**config.mk**
```make
export PLATFORM = asap7
export DESIGN_NAME = div_radix2_iter
export DESIGN_NICKNAME = d
export VERILOG_FILES = /design/src/rtl/div_pkg.sv /design/src/rtl/div_lzc.sv /design/src/rtl/div_radix2_iter.sv
export SDC_FILE = /design/constraint.sdc
export NUM_CORES = 1
export LEC_CHECK = 0
export BUFFER_PORTS_ARGS = -buffer_cell BUFx2_ASAP7_75t_R
export CAP_MARGIN = 10
export CORE_ASPECT_RATIO = 0.75
export CORE_MARGIN = 1.2
export CORE_UTILIZATION = 55
export CORNER = BC
export CTS_BUF_LIST = BUFx8_ASAP7_75t_R
export DETAILED_ROUTE_END_ITERATION = 12
export PLACE_DENSITY = 0.77
export SLEW_MARGIN = 0
export SYNTH_ARGS = -nofsm -noshare
export SYNTH_HDL_FRONTEND = slang
export SYNTH_SLANG_ARGS = --single-unit
```
**constraint.sdc**
```tcl
# times in ps, capacitances in fF
create_clock -name clk -period 560 [get_ports clk]
set_input_delay 84 -clock clk [delete_from_list [all_inputs] [get_ports clk]]
set_output_delay 84 -clock clk [all_outputs]
set_load 0.5 [all_outputs]
```
**src/rtl/div_pkg.sv**
```systemverilog
// Shared types and sizing for the radix-2 iterative divider.
// Latency: n/a (declarations only).
// Backpressure: n/a.
package div_pkg;

  typedef enum logic [1:0] {
    IDLE = 2'd0,
    RUN  = 2'd1,
    DONE = 2'd2
  } div_state_t;

  localparam int DIV_WIDTH_DEFAULT = 32;

  // Iteration counter must hold the value WIDTH itself.
  localparam int DIV_CNT_W_DEFAULT = $clog2(DIV_WIDTH_DEFAULT + 1);

  function automatic int div_cnt_width(input int width);
    return $clog2(width + 1);
  endfunction

endpackage

```
**src/rtl/div_lzc.sv**
```systemverilog
// Leading-zero counter; all-zero input reports WIDTH. Used only with DIV_RADIX2_EARLY_OUT_EN.
// Latency: combinational.
// Backpressure: none, pure function of data_i.
module div_lzc
  import div_pkg::*;
#(
  parameter int WIDTH = DIV_WIDTH_DEFAULT,
  parameter int CW    = div_cnt_width(WIDTH)
) (
  input  logic [WIDTH-1:0] data_i,
  output logic [CW-1:0]    lz_o
);

  logic found;

  // Scan from the MSB down; the first set bit fixes the count.
  always_comb begin
    lz_o  = CW'(WIDTH);
    found = 1'b0;
    for (int i = WIDTH - 1; i >= 0; i--) begin
      if (!found && data_i[i]) begin
        lz_o  = CW'(WIDTH - 1 - i);
        found = 1'b1;
      end
    end
  end

endmodule

```
**src/rtl/div_radix2_iter.sv**
```systemverilog
// Unsigned restoring radix-2 divider, {quotient, remainder} out; DIV_RADIX2_EARLY_OUT_EN skips dividend leading zeros.
// Latency: accept at T, result strobe at T+N+1 (N = WIDTH, or WIDTH-lz clamped to >=1 with early-out).
// Backpressure: joint ready low from accept until back in IDLE; output strobe cannot be stalled.
module div_radix2_iter
  import div_pkg::*;
#(
  parameter int WIDTH = DIV_WIDTH_DEFAULT
) (
  input  logic               clk,
  input  logic               rstn,
  input  logic               s_axis_dividend_tvalid,
  output logic               s_axis_dividend_tready,
  input  logic [WIDTH-1:0]   s_axis_dividend_tdata,
  input  logic               s_axis_divisor_tvalid,
  output logic               s_axis_divisor_tready,
  input  logic [WIDTH-1:0]   s_axis_divisor_tdata,
  output logic               m_axis_dout_tvalid,
  output logic [2*WIDTH-1:0] m_axis_dout_tdata
);

  localparam int CW = div_cnt_width(WIDTH);

  div_state_t         state_q, state_d;
  logic               rdy_q, rdy_d;
  logic [WIDTH-1:0]   rem_q, rem_d;
  logic [WIDTH-1:0]   quo_q, quo_d;
  logic [WIDTH-1:0]   dvs_q, dvs_d;
  logic [CW-1:0]      cnt_q, cnt_d;
  logic [2*WIDTH-1:0] dout_q, dout_d;

  logic               accept;
  logic [WIDTH-1:0]   load_quo;
  logic [CW-1:0]      load_n;
  logic [WIDTH:0]     rem_sh;
  logic [WIDTH:0]     diff;
  logic [WIDTH-1:0]   step_rem;
  logic [WIDTH-1:0]   step_quo;

  assign accept = (state_q == IDLE) && rdy_q &&
                  s_axis_dividend_tvalid && s_axis_divisor_tvalid;

`ifdef DIV_RADIX2_EARLY_OUT_EN
  logic [CW-1:0] lz_raw;
  logic [CW-1:0] lz_eff;

  div_lzc #(
    .WIDTH (WIDTH),
    .CW    (CW)
  ) u_lzc (
    .data_i (s_axis_dividend_tdata),
    .lz_o   (lz_raw)
  );

  // A zero divisor must run every step so the quotient fills with ones.
  assign lz_eff   = (s_axis_divisor_tdata == '0) ? '0 : lz_raw;
  assign load_quo = s_axis_dividend_tdata << lz_eff;
  assign load_n   = (lz_eff == CW'(WIDTH)) ? CW'(1) : (CW'(WIDTH) - lz_eff);
`else
  assign load_quo = s_axis_dividend_tdata;
  assign load_n   = CW'(WIDTH);
`endif

  // One restoring step: shift {rem,quo} left, trial-subtract, keep on borrow.
  always_comb begin
    rem_sh   = {rem_q, quo_q[WIDTH-1]};
    diff     = rem_sh - {1'b0, dvs_q};
    step_rem = diff[WIDTH] ? rem_sh[WIDTH-1:0] : diff[WIDTH-1:0];
    step_quo = {quo_q[WIDTH-2:0], ~diff[WIDTH]};
  end

  // Next-state and datapath update for the IDLE/RUN/DONE sequence.
  always_comb begin
    state_d = state_q;
    rem_d   = rem_q;
    quo_d   = quo_q;
    dvs_d   = dvs_q;
    cnt_d   = cnt_q;
    dout_d  = dout_q;
    unique case (state_q)
      IDLE: begin
        if (accept) begin
          rem_d   = '0;
          quo_d   = load_quo;
          dvs_d   = s_axis_divisor_tdata;
          cnt_d   = load_n;
          state_d = RUN;
        end
      end
      RUN: begin
        rem_d = step_rem;
        quo_d = step_quo;
        cnt_d = cnt_q - CW'(1);
        if (cnt_q == CW'(1)) begin
          dout_d  = {step_quo, step_rem};
          state_d = DONE;
        end
      end
      DONE: begin
        state_d = IDLE;
      end
      default: begin
        state_d = IDLE;
      end
    endcase
    // Ready is registered so it stays low through reset and rises one edge later.
    rdy_d = (state_d == IDLE);
  end

  // State, datapath and ready registers; async clear discards any in-flight op.
  always_ff @(posedge clk or negedge rstn) begin
    if (!rstn) begin
      state_q <= IDLE;
      rdy_q   <= 1'b0;
      rem_q   <= '0;
      quo_q   <= '0;
      dvs_q   <= '0;
      cnt_q   <= '0;
      dout_q  <= '0;
    end else begin
      state_q <= state_d;
      rdy_q   <= rdy_d;
      rem_q   <= rem_d;
      quo_q   <= quo_d;
      dvs_q   <= dvs_d;
      cnt_q   <= cnt_d;
      dout_q  <= dout_d;
    end
  end

  assign s_axis_dividend_tready = rdy_q;
  assign s_axis_divisor_tready  = rdy_q;
  assign m_axis_dout_tvalid     = (state_q == DONE);
  assign m_axis_dout_tdata      = dout_q;

endmodule

```
Word-level counts from Yosys, hierarchy flattened
Cells that the tools add are included.
{ "word_totals": {"regBits": 169, "inputBits": 68, "output_inout_bits": 67, "elab_cells": 33} }
{ "op_classes": {"add_sub_neg": 2, "n_eq_ne": 4, "n_mux": 10, "n_bitwise": 1, "reduce_logical": 9} }
{ "ops": {"columns": ["cell", "n"], "rows": [
  ["$pmux 32 s2", 2],
  ["$mux 32", 3],
  ["$sub 33x32->33", 1],
  ["$pmux 6 s2", 1],
  ["$eq 6x1->1 const B", 1],
  ["$mux 6", 1],
  ["$reduce_and 2->1", 3],
  ["$sub 6x1->6 const B", 1],
  ["$logic_not 2->1", 2],
  ["$mux 2", 2],
  ["$pmux 2 s2", 1],
  ["$logic_and 1x1->1", 3],
  ["$eq 2x1->1 const B", 1],
  ["$eq 2x2->1 const B", 1],
  ["$ne 2x2->1 const B", 1],
  ["$reduce_bool 2->1", 1],
  ["$not 1->1", 1]
]} }

Longest topological paths before layout
Gate-level depths: netlist (run 1).
{ "logic_depth": {"word_depth": 7, "depth_mapped": 13} }

Worst setup path after synthesis (run 1)
OpenSTA, ideal clock, no wires.
{ "synth_timing": {"path_kind": "register -> register", "startpoint": "register quo_q[31]", "endpoint": "register rem_q[29]", "setup_ps": 15.7, "arrival_time_ps": 303.9, "required_time_ps": 544.3, "path_slack_ps": 240.4, "path_stages_with_launch": 13, "n_path_buf": 1, "period_less_slack_ps": 319.6, "path_cell_list": "DFFASRHQNx1 > AND2x2 > FAx1 > AO21x1 > AO211x2 > AND3x2 > AO21x2 > AOI22x1 > NAND3x1 > BUFx6f > AO211x2 > XNOR2x2 > OAI22x1"} }
{ "synth_via": {"elab_chain_len": 3} }
{ "synth_lines": {"columns": ["item", "line", "text"], "rows": [
  ["from (decl)", "div_radix2_iter.sv:26", "logic [WIDTH-1:0] quo_q, quo_d;"],
  ["from (signal assigned)", "div_radix2_iter.sv:123", "quo_q <= quo_d;"],
  ["$sub 33x32->33", "div_radix2_iter.sv:66", "diff = rem_sh - {1'b0, dvs_q};"],
  ["$mux 32", "div_radix2_iter.sv:67", "step_rem = diff[WIDTH] ? rem_sh[WIDTH-1:0] : diff[WIDTH-1:0];"],
  ["$pmux 32 s2", "div_radix2_iter.sv:79", "unique case (state_q)"],
  ["to (signal assigned)", "div_radix2_iter.sv:122", "rem_q <= rem_d;"],
  ["to (decl)", "div_radix2_iter.sv:25", "logic [WIDTH-1:0] rem_q, rem_d;"]
]} }
No other way between the ends.
A chain may end at the register's enable or synchronous reset.

Worst setup path after layout (run 1)
{ "layout_timing": {"startpoint": "register state_q[0]", "endpoint": "register dout_q[24] (netlist: m_axis_dout_tdata[24])"} }
{ "layout_via": {"elab_chain_len": 2} }
{ "layout_lines": {"columns": ["item", "line", "text"], "rows": [
  ["from (decl)", "div_radix2_iter.sv:23", "div_state_t state_q, state_d;"],
  ["from (signal assigned)", "div_radix2_iter.sv:120", "state_q <= state_d;"],
  ["$eq 2x1->1", "div_radix2_iter.sv:79", null],
  ["$reduce_and 2->1 (no source line)", null, null],
  ["to (signal assigned)", "div_radix2_iter.sv:126", "dout_q <= dout_d;"],
  ["to (decl)", "div_radix2_iter.sv:29", "logic [2*WIDTH-1:0] dout_q, dout_d;"]
]} }
No other way between the ends.

==> impl_results.md, run 1 <==
- Overall die height: 16.77 um
- Combinational power share: 0.650
- Post-cts resize count: 0
- Filler Cell Count: 1450
- First-pass iteration count of the detailed router: 4
- Flip-flop and latch count after synthesis: 169
- Post-CTS setup buffers: 0
- Dominant cell type by area after synthesis: DFFASRHQNx1_ASAP7_75t_R
- Routability-driven placement congestion ratio: 0.5856
- Critical Path Start Type: register
- Core Footprint: 267.6 um^2
- Total length of routed wires: 3.347 mm
- Proportion of synthesized chip area in sequential cells: 0.4234
- Diodes inserted: 0
- Period Utilization, post-route: 0.6658
- Fin Setup TNS: 0 ps
- Unrepaired setup endpoints after global routing: false
- Design Area, Final: 171.2 um^2
- Sequential share of power: 0.254
- Die ar.: 361.3 um^2
- Tightest Pin Transition: 303.2 ps
- Total track usage: 0.1120
- Synth Area per Inst: 0.1412 um^2
- Number of buffer and inverter instances along the worst setup path: 3
- Internal power of the cells: 2.118 mW
- Amount of wire on M3 after detailed routing: 1.554 mm
- DR DRC count: 0
- Cell chain of the critical path: INVx1, AND2x2, BUFx3, NAND2x1, INVx1, AO31x2
- Pin count of the biggest net entering global routing: 99
- Placed Instance Area: 166.8 um^2
- Post-detailed-route wirelength per cell: 2.308 um
- Arrival @ worst endpoint: 407 ps
- Hold Path Class: in -> async
- CTS tree: done
- Max Transition Viols Final: 0
- Pwr Density: 20480 mW/mm^2
- Power Total: 3.507 mW
- Worst-Skew Late Latency: 50 ps
- Unique cell type count in the Yosys netlist: 44
- Hold_buf cts: 0
- Number of buffers inserted during clock tree synthesis: 17
- Leftover overflow at the end of global routing: 0
- Most repeated library cell on the critical path: INVx1_ASAP7_75t_R
- Max Clk Rate: 2.682 GHz
- Minimum clock period: 372.8 ps
- Htree depth: 4
- Hold violation count in the final report: 0
- Worst-case vdd ir drop: 0.006237 V
- Clk_skew: 4.223 ps
- Total standard cell area after synthesis: 151.3 um^2
- Number of cells produced by synthesis: 1072
- Ranking of synthesized cells by area: DFFASRHQNx1_ASAP7_75t_R (42%), AO21x1_ASAP7_75t_R (9.5%), XNOR2x2_ASAP7_75t_R (6.1%), AND2x2_ASAP7_75t_R (5.7%), AO32x1_ASAP7_75t_R (4.5%)
- CTS Root Buffer Type: BUFx8_ASAP7_75t_R
- Most used DFF post-synth: DFFASRHQNx1_ASAP7_75t_R
- Growth of design area from synthesis to finish: 13.15%
- First-pass GRT wire length: 5.201 mm
- Detailed-placement wirelength estimate: 2.393 mm
- Cell with the largest stage delay on the worst path: INVx1_ASAP7_75t_R
- Starting Density: 0.5654
- FFs w/ async S/R, synth: 1.000
- Nets: 1403
- CP delay by family, top: buffers and inverters
- Number of placement rows: 52
- # setup viols final: 0
- Port buffer count: 134
- Final antenna-violating net count: 0
- Maximum cell stage delay along the critical path: 97 ps
- Reg clk slew, reported paths: 14 ps
- Number of clock sinks seen by CTS: 169
- Yosys top cell area share: 0.4234
- DR iter-0 viols: 323
- Leakage dissipation: 89.24 nW
- Count of boundary I/O pins: 135
- Net switching share of the total power: 0.3962
- Routed via count: 11019
- Register Area: 64.06 um^2
- Maximum count of clock buffers along a single path: 2
- Number of vias per cell after detailed routing: 7.599
- Crit path capture type: register
- Share of final-layout standard cells stronger than drive strength 1: 0.3432
- Crit Path Max Fanout: 68
- Die boundary width: 21.55 um
- M2 layer wirelength in the final routing: 1.239 mm
- Synthesis Warnings: 1
- Switching power: 1.390 mW
- Startpoint-to-endpoint class of the critical path: reg -> reg
- Area taken by multi-input logic gates: 75.22 um^2
- Count of max-cap constraint violations: 0
- Number of global-route vias before repair: 9925
- Outcome: complete, no violations
- Req. time, crit path: 594 ps
- Fraction of power consumed by the clock network: 0.096
- Worst slew margin relative to its limit: 0.05248
- M4 wire length: 455 um
-- synth_stat cells, types with 15 or more instances --
cell,number
XNOR2x2_ASAP7_75t_R,58
AO221x1_ASAP7_75t_R,15
AO32x1_ASAP7_75t_R,58
OA211x2_ASAP7_75t_R,18
OR2x2_ASAP7_75t_R,15
XNOR2x1_ASAP7_75t_R,19
BUFx2_ASAP7_75t_R,57
NOR2x1_ASAP7_75t_R,26
OA21x2_ASAP7_75t_R,64
AO21x1_ASAP7_75t_R,165
AND2x2_ASAP7_75t_R,99
INVx1_ASAP7_75t_R,148
AND3x1_ASAP7_75t_R,36
DFFASRHQNx1_ASAP7_75t_R,169
-- per-layer routing --
metal	GRT usage	share of wire	up-vias
M5	0.02688	0.029	0
M2	0.2873	0.37	6014
M1	-	-	3990
M3	0.2086	0.46	886
M4	0.03052	0.14	129
M6	0	0	0
M7	0	0	-
-- power by group through the flow --
stage	registers (mW)	logic [mW]	clock network, mW
after floorplan	0.834	2.10	0
after global placement	0.896	2.25	0
after detailed placement	0.898	2.26	0
after CTS	0.889	2.27	0.339
after global routing	0.903	2.37	0.352
final	0.891	2.28	0.337
-- through the flow --
stage                     std cells    util  setup WS (ps)  hold slack (ps)
after floorplan                1240       -          240.4            40.07
after global placement         1419  0.6232          198.1            42.22
after detailed placement       1419  0.6232          195.1            41.82
after CTS                      1450  0.6398          191.0            30.84
after global routing           1450  0.6398          173.9            31.69
final                          1450  0.6398          187.2            32.62
-- area by class of cell --
type	instances	area share
Tap cell	104	0.01771
Clock buffer	19	0.01941
Sequential cell	169	0.3741
Timing Repair Buffer	142	0.06156
Inverter	149	0.03815
Clock inverter	12	0.006557
Multi-Input combinational cell	686	0.4393
Tie cell	169	0.04317
-- cells by family (layout without fill, tap and decap cells) --
logic type | count (synthesis) | in the layout | share of synthesized area
fa+ha+maj | 11 | 11 | 0.01002
compound gates | 377 | 377 | 0.2683
xor+xnor | 83 | 83 | 0.08980
other cells | 1 | 169 | 0.0002890
flops | 169 | 169 | 0.4234
buf+inv | 216 | 322 | 0.07929
simple gates | 215 | 215 | 0.1289
-- flip-flops by register name, summed over array words and instances (netlist names) --
register,cells
m_axis_dout_tdata,64
dvs_q,32
quo_q,32
rem_q,32
cnt_q,6
state_q,2
s_axis_dividend_tready,1
-- final timing paths --
path / start / endpoint / slack (ps) / depth (start not counted)
worst max-delay path: state_q[0] / m_axis_dout_tdata[24] / 187 / 6
worst min-delay path: rstn / quo_q[27] / 33 / 1
worst max register to register: state_q[0] / m_axis_dout_tdata[24] / 187 / 6
worst min register to register: cnt_q[5] / cnt_q[5] / 43 / 1
max in group asynchronous: rstn / dvs_q[23] / 396 / 2
min in group clk: cnt_q[5] / cnt_q[5] / 43 / 1
-- layout by cell type (no fill, tap or decap), types with 8 or more instances in the layout --
master,netlist,layout
OAI21x1_ASAP7_75t_R,8,8
BUFx3_ASAP7_75t_R,1,8
NAND2x1_ASAP7_75t_R,12,12
BUFx8_ASAP7_75t_R,0,19
OR3x1_ASAP7_75t_R,13,13
AOI21x1_ASAP7_75t_R,11,11
INVx1_ASAP7_75t_R,148,150
XNOR2x2_ASAP7_75t_R,58,58
AND3x1_ASAP7_75t_R,36,36
AND2x2_ASAP7_75t_R,99,99
XNOR2x1_ASAP7_75t_R,19,19
OA21x2_ASAP7_75t_R,64,64
OR2x2_ASAP7_75t_R,15,15
NOR2x1_ASAP7_75t_R,26,26
DFFASRHQNx1_ASAP7_75t_R,169,169
AO32x1_ASAP7_75t_R,58,58
MAJx2_ASAP7_75t_R,10,10
TIEHIx1_ASAP7_75t_R,1,169
AO221x1_ASAP7_75t_R,15,15
OA211x2_ASAP7_75t_R,18,18
AO21x1_ASAP7_75t_R,165,165
AO22x1_ASAP7_75t_R,12,12
BUFx2_ASAP7_75t_R,57,133
-- worst reg2reg max path: stages, from the launching register on --
cell and delay [ps]:
DFFASRHQNx1_ASAP7_75t_R 43, INVx1_ASAP7_75t_R 63, AND2x2_ASAP7_75t_R 32, BUFx3_ASAP7_75t_R 48, NAND2x1_ASAP7_75t_R 26, INVx1_ASAP7_75t_R 97
AO31x2_ASAP7_75t_R 50
Note: power is estimated with default switching activity, not from simulation.
==> run 2, diff against run 1 <==
PLACE_DENSITY = 0.8   (was 0.77)
clock period = 340 ps   (was 560 ps; I/O delays follow)
==> run 2 against run 1 <==
Clock-buffer cell count decreased by 2. Critical path depth is 7 higher. Clock power up 75%. Combinational power up 73%. Die area stayed put. Via count increased by 2.2%. Global-route usage increased by 0.19 points. Fmax grew 13%. Register-to-register slack worse by 180 ps. Sequential share of layout area decreased by 0.91 points. Critical endpoint is now rem_q[29]. Largest cell class unchanged.
==> impl_results.md, run 2 (synthesis results as in run 1) <==
- Clk_skew: 4.665 ps
- Routability-driven placement congestion ratio: 0.5939
- Routed via count: 11257
- Diodes inserted: 0
- Design Area, Final: 175.5 um^2
- Number of global-route vias before repair: 9918
- Hold Path Class: in -> reg
- Non-filler cells, final: 1480
- Reg clk slew, reported paths: 16 ps
- Most repeated library cell on the critical path: AO211x2_ASAP7_75t_R
- Req. time, crit path: 373 ps
- Core utilization of the finished layout: 0.6558
- Cell with the largest stage delay on the worst path: DFFASRHQNx1_ASAP7_75t_R
- Max Clk Rate: 3.023 GHz
- Pin count of the biggest net entering global routing: 170
- Crit Path Max Fanout: 13
- Hold_buf cts: 0
- Number of placement rows: 52
- Htree depth: 4
- Die boundary width: 21.55 um
- Startpoint-to-endpoint class of the critical path: reg -> reg
- Hold violation count in the final report: 0
- Count of cells along the worst register-to-register path: 13
- # setup viols final: 0
- Overall die height: 16.77 um
- Fin Setup TNS: 0 ps
- Post-detailed-route wirelength per cell: 2.308 um
- Cell Count Post-Placement: 1444
- DR iter-0 viols: 352
- Minimum clock period: 330.8 ps
- Count of boundary I/O pins: 135
- Final antenna-violating net count: 0
- Worst-Skew Late Latency: 51 ps
- Growth of design area from synthesis to finish: 15.97%
- Placed Instance Area: 169.4 um^2
- Number of vias per cell after detailed routing: 7.606
- Number of clock sinks seen by CTS: 169
- Most frequent cells in the layout: DFFASRHQNx1_ASAP7_75t_R (169), TIEHIx1_ASAP7_75t_R (169), AO21x1_ASAP7_75t_R (165)
- Tightest Pin Transition: 275.1 ps
- Total length of routed wires: 3.416 mm
- Maximum count of clock buffers along a single path: 2
- Core Footprint: 267.6 um^2
- Outcome: complete, no violations
- Starting Density: 0.5654
- Port buffer count: 134
- DR DRC count: 0
- First-pass iteration count of the detailed router: 4
- Period Utilization, post-route: 0.9728
- CTS tree: done
- Number of buffers inserted during clock tree synthesis: 17
- Die ar.: 361.3 um^2
- Worst slew margin relative to its limit: 0.1404
- Share of final-layout standard cells stronger than drive strength 1: 0.3590
- Count of max-cap constraint violations: 0
- Cell chain of the critical path: INVx1, AND2x2, FAx1, AO21x1, AO211x2, AND3x2, AO21x2, AOI22x1, NAND3x1, BUFx6f, AO211x2, XNOR2x2, OAI22x1
- Leakage dissipation: 92.77 nW
- Worst Slack Setup Final: 9.241 ps
- CTS Root Buffer Type: BUFx8_ASAP7_75t_R
- Placement Setup Slack: 11.67 ps
- Max FFs per register: 64
- Setup slack on the worst flop-to-flop path: 9 ps
- Pwr Density: 33890 mW/mm^2
- Worst-case vdd ir drop: 0.01026 V
- Maximum cell stage delay along the critical path: 44 ps
- First-pass GRT wire length: 5.250 mm
- Unrepaired setup endpoints after global routing: false
- Crit path capture type: register
- Detailed-placement wirelength estimate: 2.419 mm
- Critical Path Start Type: register
- Arrival @ worst endpoint: 364 ps
- Leftover overflow at the end of global routing: 0
- Max Transition Viols Final: 0
- Worst hold path cell count: 2
- Total track usage: 0.1139
- Nets: 1432
## run 2: changes by cell type in the layout (fill, tap and decap cells not counted), sizes merged
cell,before,now
CKINVDC,1,5
BUF,161,188
INV,160,159
## run 2: final timing paths
path	start	end
max	dvs_q[0]	rem_q[29]
min	s_axis_divisor_tdata[16]	dvs_q[16]
max reg2reg	dvs_q[0]	rem_q[29]
min reg2reg	cnt_q[5]	cnt_q[5]
max in group asynchronous	rstn	m_axis_dout_tdata[21]
min in group asynchronous	rstn	quo_q[27]
## run 2: critical path, delay by kind of cell (launching register included)
kind	cells	cell delay [ps]
AO/OA/AOI/OAI	6	111
AND/OR/NAND/NOR	3	69
flip-flops	1	44
buffers and inverters	2	34
XOR/XNOR	1	27
adder cells (fa/ha/maj)	1	21
## run 2: report_power, final
| group | internal, mW | switching (mW) |
|---|---|---|
| logic | 2.17 | 1.78 |
| clock network | 0.262 | 0.327 |
| registers | 1.15 | 0.266 |
## run 2: through the flow
step	power, mW	hold slack (ps)
3_5_place_dp	5.301	43.94
4_1_cts	5.893	9.728
3_3_place_gp	5.267	41.95
6_report	5.948	11.12
5_1_grt	6.131	8.653
2_1_floorplan	4.829	34.10
## run 2: per-layer routing
metal / track usage / wire length [um] / vias up
M7: 0 / 0 / -
M6: 0 / 0 / 0
M5: 0.02956 / 118 / 0
M4: 0.03182 / 500 / 129
M3: 0.2131 / 1580 / 980
M2: 0.2882 / 1216 / 6094
M1: - / - / 4054
## run 2: repair_timing
item,in CTS,in global routing
setup buffers,0,4
endpoints found under the hold margin,0,0
gates resized for setup,0,1
setup endpoints to repair,0,3
## run 2: layout make-up
type                            instances  area, um^2
Tie cell                              169       7.392
Clock buffer                           17       2.974
Multi-Input combinational cell        686       75.28
Timing Repair Buffer                  171       13.60
Sequential cell                       169       64.06
Clock inverter                         15       2.624
Inverter                              149       6.532
Fill cell                            1399       92.13
Tap cell                              104       3.033
==> run 3, diff against run 2 <==
PLACE_DENSITY = 0.77   (was 0.8)
clock period = 420 ps   (was 340 ps; I/O delays follow)
==> run 3 against run 2 <==
Routed wire length down 1.8%. Setup slack better by 50 ps. Clock skew up 0.68 ps. Critical path depth down 2. Clock-buffer cell count unchanged. Clock power down 22%. Critical endpoint is now rem_q[28]. Largest power group unchanged.
==> impl_results.md, run 3 (synthesis results as in run 1) <==
- Outcome: complete, no violations
- Worst-case vdd ir drop: 0.007741 V
- Combinational power share: 0.649
- Arrival @ worst endpoint: 396 ps
- Post-cts resize count: 0
- Critical Path Start Type: register
- Crit path capture type: register
- DR DRC count: 0
- Die ar.: 361.3 um^2
- Power Total: 4.689 mW
- Htree depth: 4
- Hold Path Class: in -> async
- Number of placement rows: 52
- Number of buffers inserted during clock tree synthesis: 17
- CP Depth: 11
- Nets: 1407
- Core utilization of the finished layout: 0.6429
- Detailed-placement wirelength estimate: 2.399 mm
- Worst slew margin relative to its limit: 0.2764
- Routed via count: 11268
- Count of boundary I/O pins: 135
- Overall die height: 16.77 um
- Total length of routed wires: 3.354 mm
- Core Footprint: 267.6 um^2
- Max FFs per register: 64
- Pwr Density: 27250 mW/mm^2
- Net switching share of the total power: 0.3999
- Max Transition Viols Final: 0
- Max Clk Rate: 2.771 GHz
- Clk_skew: 5.349 ps
- Reg clk slew, reported paths: 15 ps
- Switching power: 1.875 mW
- Unrepaired setup endpoints after global routing: false
- Critical register-to-register path endpoint: rem_q[28]
- Cell Count Post-Placement: 1423
- Count of max-cap constraint violations: 0
- Port buffer count: 134
- CP delay by family, top: compound AO/OA/AOI/OAI gates
- Tightest Pin Transition: 231.5 ps
- DR iter-0 viols: 313
- Final antenna-violating net count: 0
- Number of buffer and inverter instances along the worst setup path: 0
- Hold violation count in the final report: 0
- Cell with the largest stage delay on the worst path: NAND3x1_ASAP7_75t_R
- First element of the critical path: quo_q[31]
- Startpoint-to-endpoint class of the critical path: reg -> reg
- CTS Root Buffer Type: BUFx8_ASAP7_75t_R
- Cell chain of the critical path: AND2x2, FAx1, AO21x1, AO211x2, AND3x2, AO21x2, AOI22x1, NAND3x1, AO22x1, XNOR2x2, AO32x1
- Number of vias per cell after detailed routing: 7.744
- First-pass GRT wire length: 5.229 mm
- Pin count of the biggest net entering global routing: 72
- Number of global-route vias before repair: 9944
- Post-detailed-route wirelength per cell: 2.305 um
- Worst-Skew Late Latency: 52 ps
- Internal power of the cells: 2.814 mW
- Growth of design area from synthesis to finish: 13.70%
- First-pass iteration count of the detailed router: 4
- Fraction of power consumed by the clock network: 0.098
- Fin Setup TNS: 0 ps
- Non-filler cells, final: 1455
- Number of clock sinks seen by CTS: 169
- Starting Density: 0.5654
- Sequential share of power: 0.253
- Launching point of the worst reg2reg path: quo_q[31]
- CTS tree: done
- Maximum cell stage delay along the critical path: 59 ps
- Period Utilization, post-route: 0.8592
- Critical path capture point: rem_q[28]
- Diodes inserted: 0
- Total track usage: 0.1126
- Hold_buf cts: 0
- Setup slack on the worst flop-to-flop path: 59 ps
- Maximum count of clock buffers along a single path: 2
- Die boundary width: 21.55 um
- Minimum clock period: 360.9 ps
- Req. time, crit path: 455 ps
- # setup viols final: 0
- Most frequent cells in the layout: DFFASRHQNx1_ASAP7_75t_R (169), TIEHIx1_ASAP7_75t_R (169), AO21x1_ASAP7_75t_R (165)
- Post-CTS setup buffers: 0
- Count of cells along the worst register-to-register path: 11
- Share of final-layout standard cells stronger than drive strength 1: 0.3472
- Crit Path Max Fanout: 16
- Leakage dissipation: 89.96 nW
- Routability-driven placement congestion ratio: 0.5657
- Worst hold margin: 10.83 ps
- Leftover overflow at the end of global routing: 0
## run 3: final cells by class
cell class	count	area [um^2]
inverter	149	6.532
tie	169	7.392
tap	104	3.033
fill	1414	95.57
clock buffer	17	2.974
multi-input combinational	686	75.22
timing repair buffer	146	11.01
clock inverter	15	1.837
sequential	169	64.06
## run 3: stage by stage
step / instance area (um^2) / setup WS [ps]
4_1_cts: 172.1 / 59.86
2_1_floorplan: 158.7 / 100.4
6_report: 172.1 / 59.12
3_5_place_dp: 167.2 / 64.01
3_3_place_gp: 167.2 / 70.24
5_1_grt: 172.1 / 49.15
## run 3: worst reg2reg max path: stages (launching register included)
cell,delay (ps)
DFFASRHQNx1_ASAP7_75t_R,53
AND2x2_ASAP7_75t_R,24
FAx1_ASAP7_75t_R,20
AO21x1_ASAP7_75t_R,20
AO211x2_ASAP7_75t_R,25
AND3x2_ASAP7_75t_R,26
AO21x2_ASAP7_75t_R,25
AOI22x1_ASAP7_75t_R,17
NAND3x1_ASAP7_75t_R,59
AO22x1_ASAP7_75t_R,37
XNOR2x2_ASAP7_75t_R,23
AO32x1_ASAP7_75t_R,18
## run 3: worst min-delay path by stage
stage,end,slack [ps],depth (start not counted)
2_1_floorplan,cnt_q[5],40,1
3_5_place_dp,cnt_q[5],42,1
3_3_place_gp,cnt_q[5],42,1
4_1_cts,m_axis_dout_tdata[60],14,1
5_1_grt,m_axis_dout_tdata[60],10,1
6_report,m_axis_dout_tdata[60],11,1
## run 3: metal layers
| layer | vias up | wire length [um] | track usage |
|---|---|---|---|
| M1 | 4005 | - | - |
| M2 | 6212 | 1245 | 0.2867 |
| M3 | 924 | 1534 | 0.2089 |
| M4 | 127 | 464 | 0.03268 |
| M5 | 0 | 110 | 0.02833 |
| M6 | 0 | 0 | 0 |
| M7 | - | 0 | 0 |
## run 3: power groups by stage
stage | Combinational (mW) | Clock, mW | Sequential (mW)
2_1_floorplan | 2.80 | 0 | 1.11
4_1_cts | 3.03 | 0.464 | 1.18
3_5_place_dp | 3.02 | 0 | 1.20
5_1_grt | 3.16 | 0.481 | 1.20
3_3_place_gp | 2.99 | 0 | 1.19
6_report | 3.04 | 0.460 | 1.19
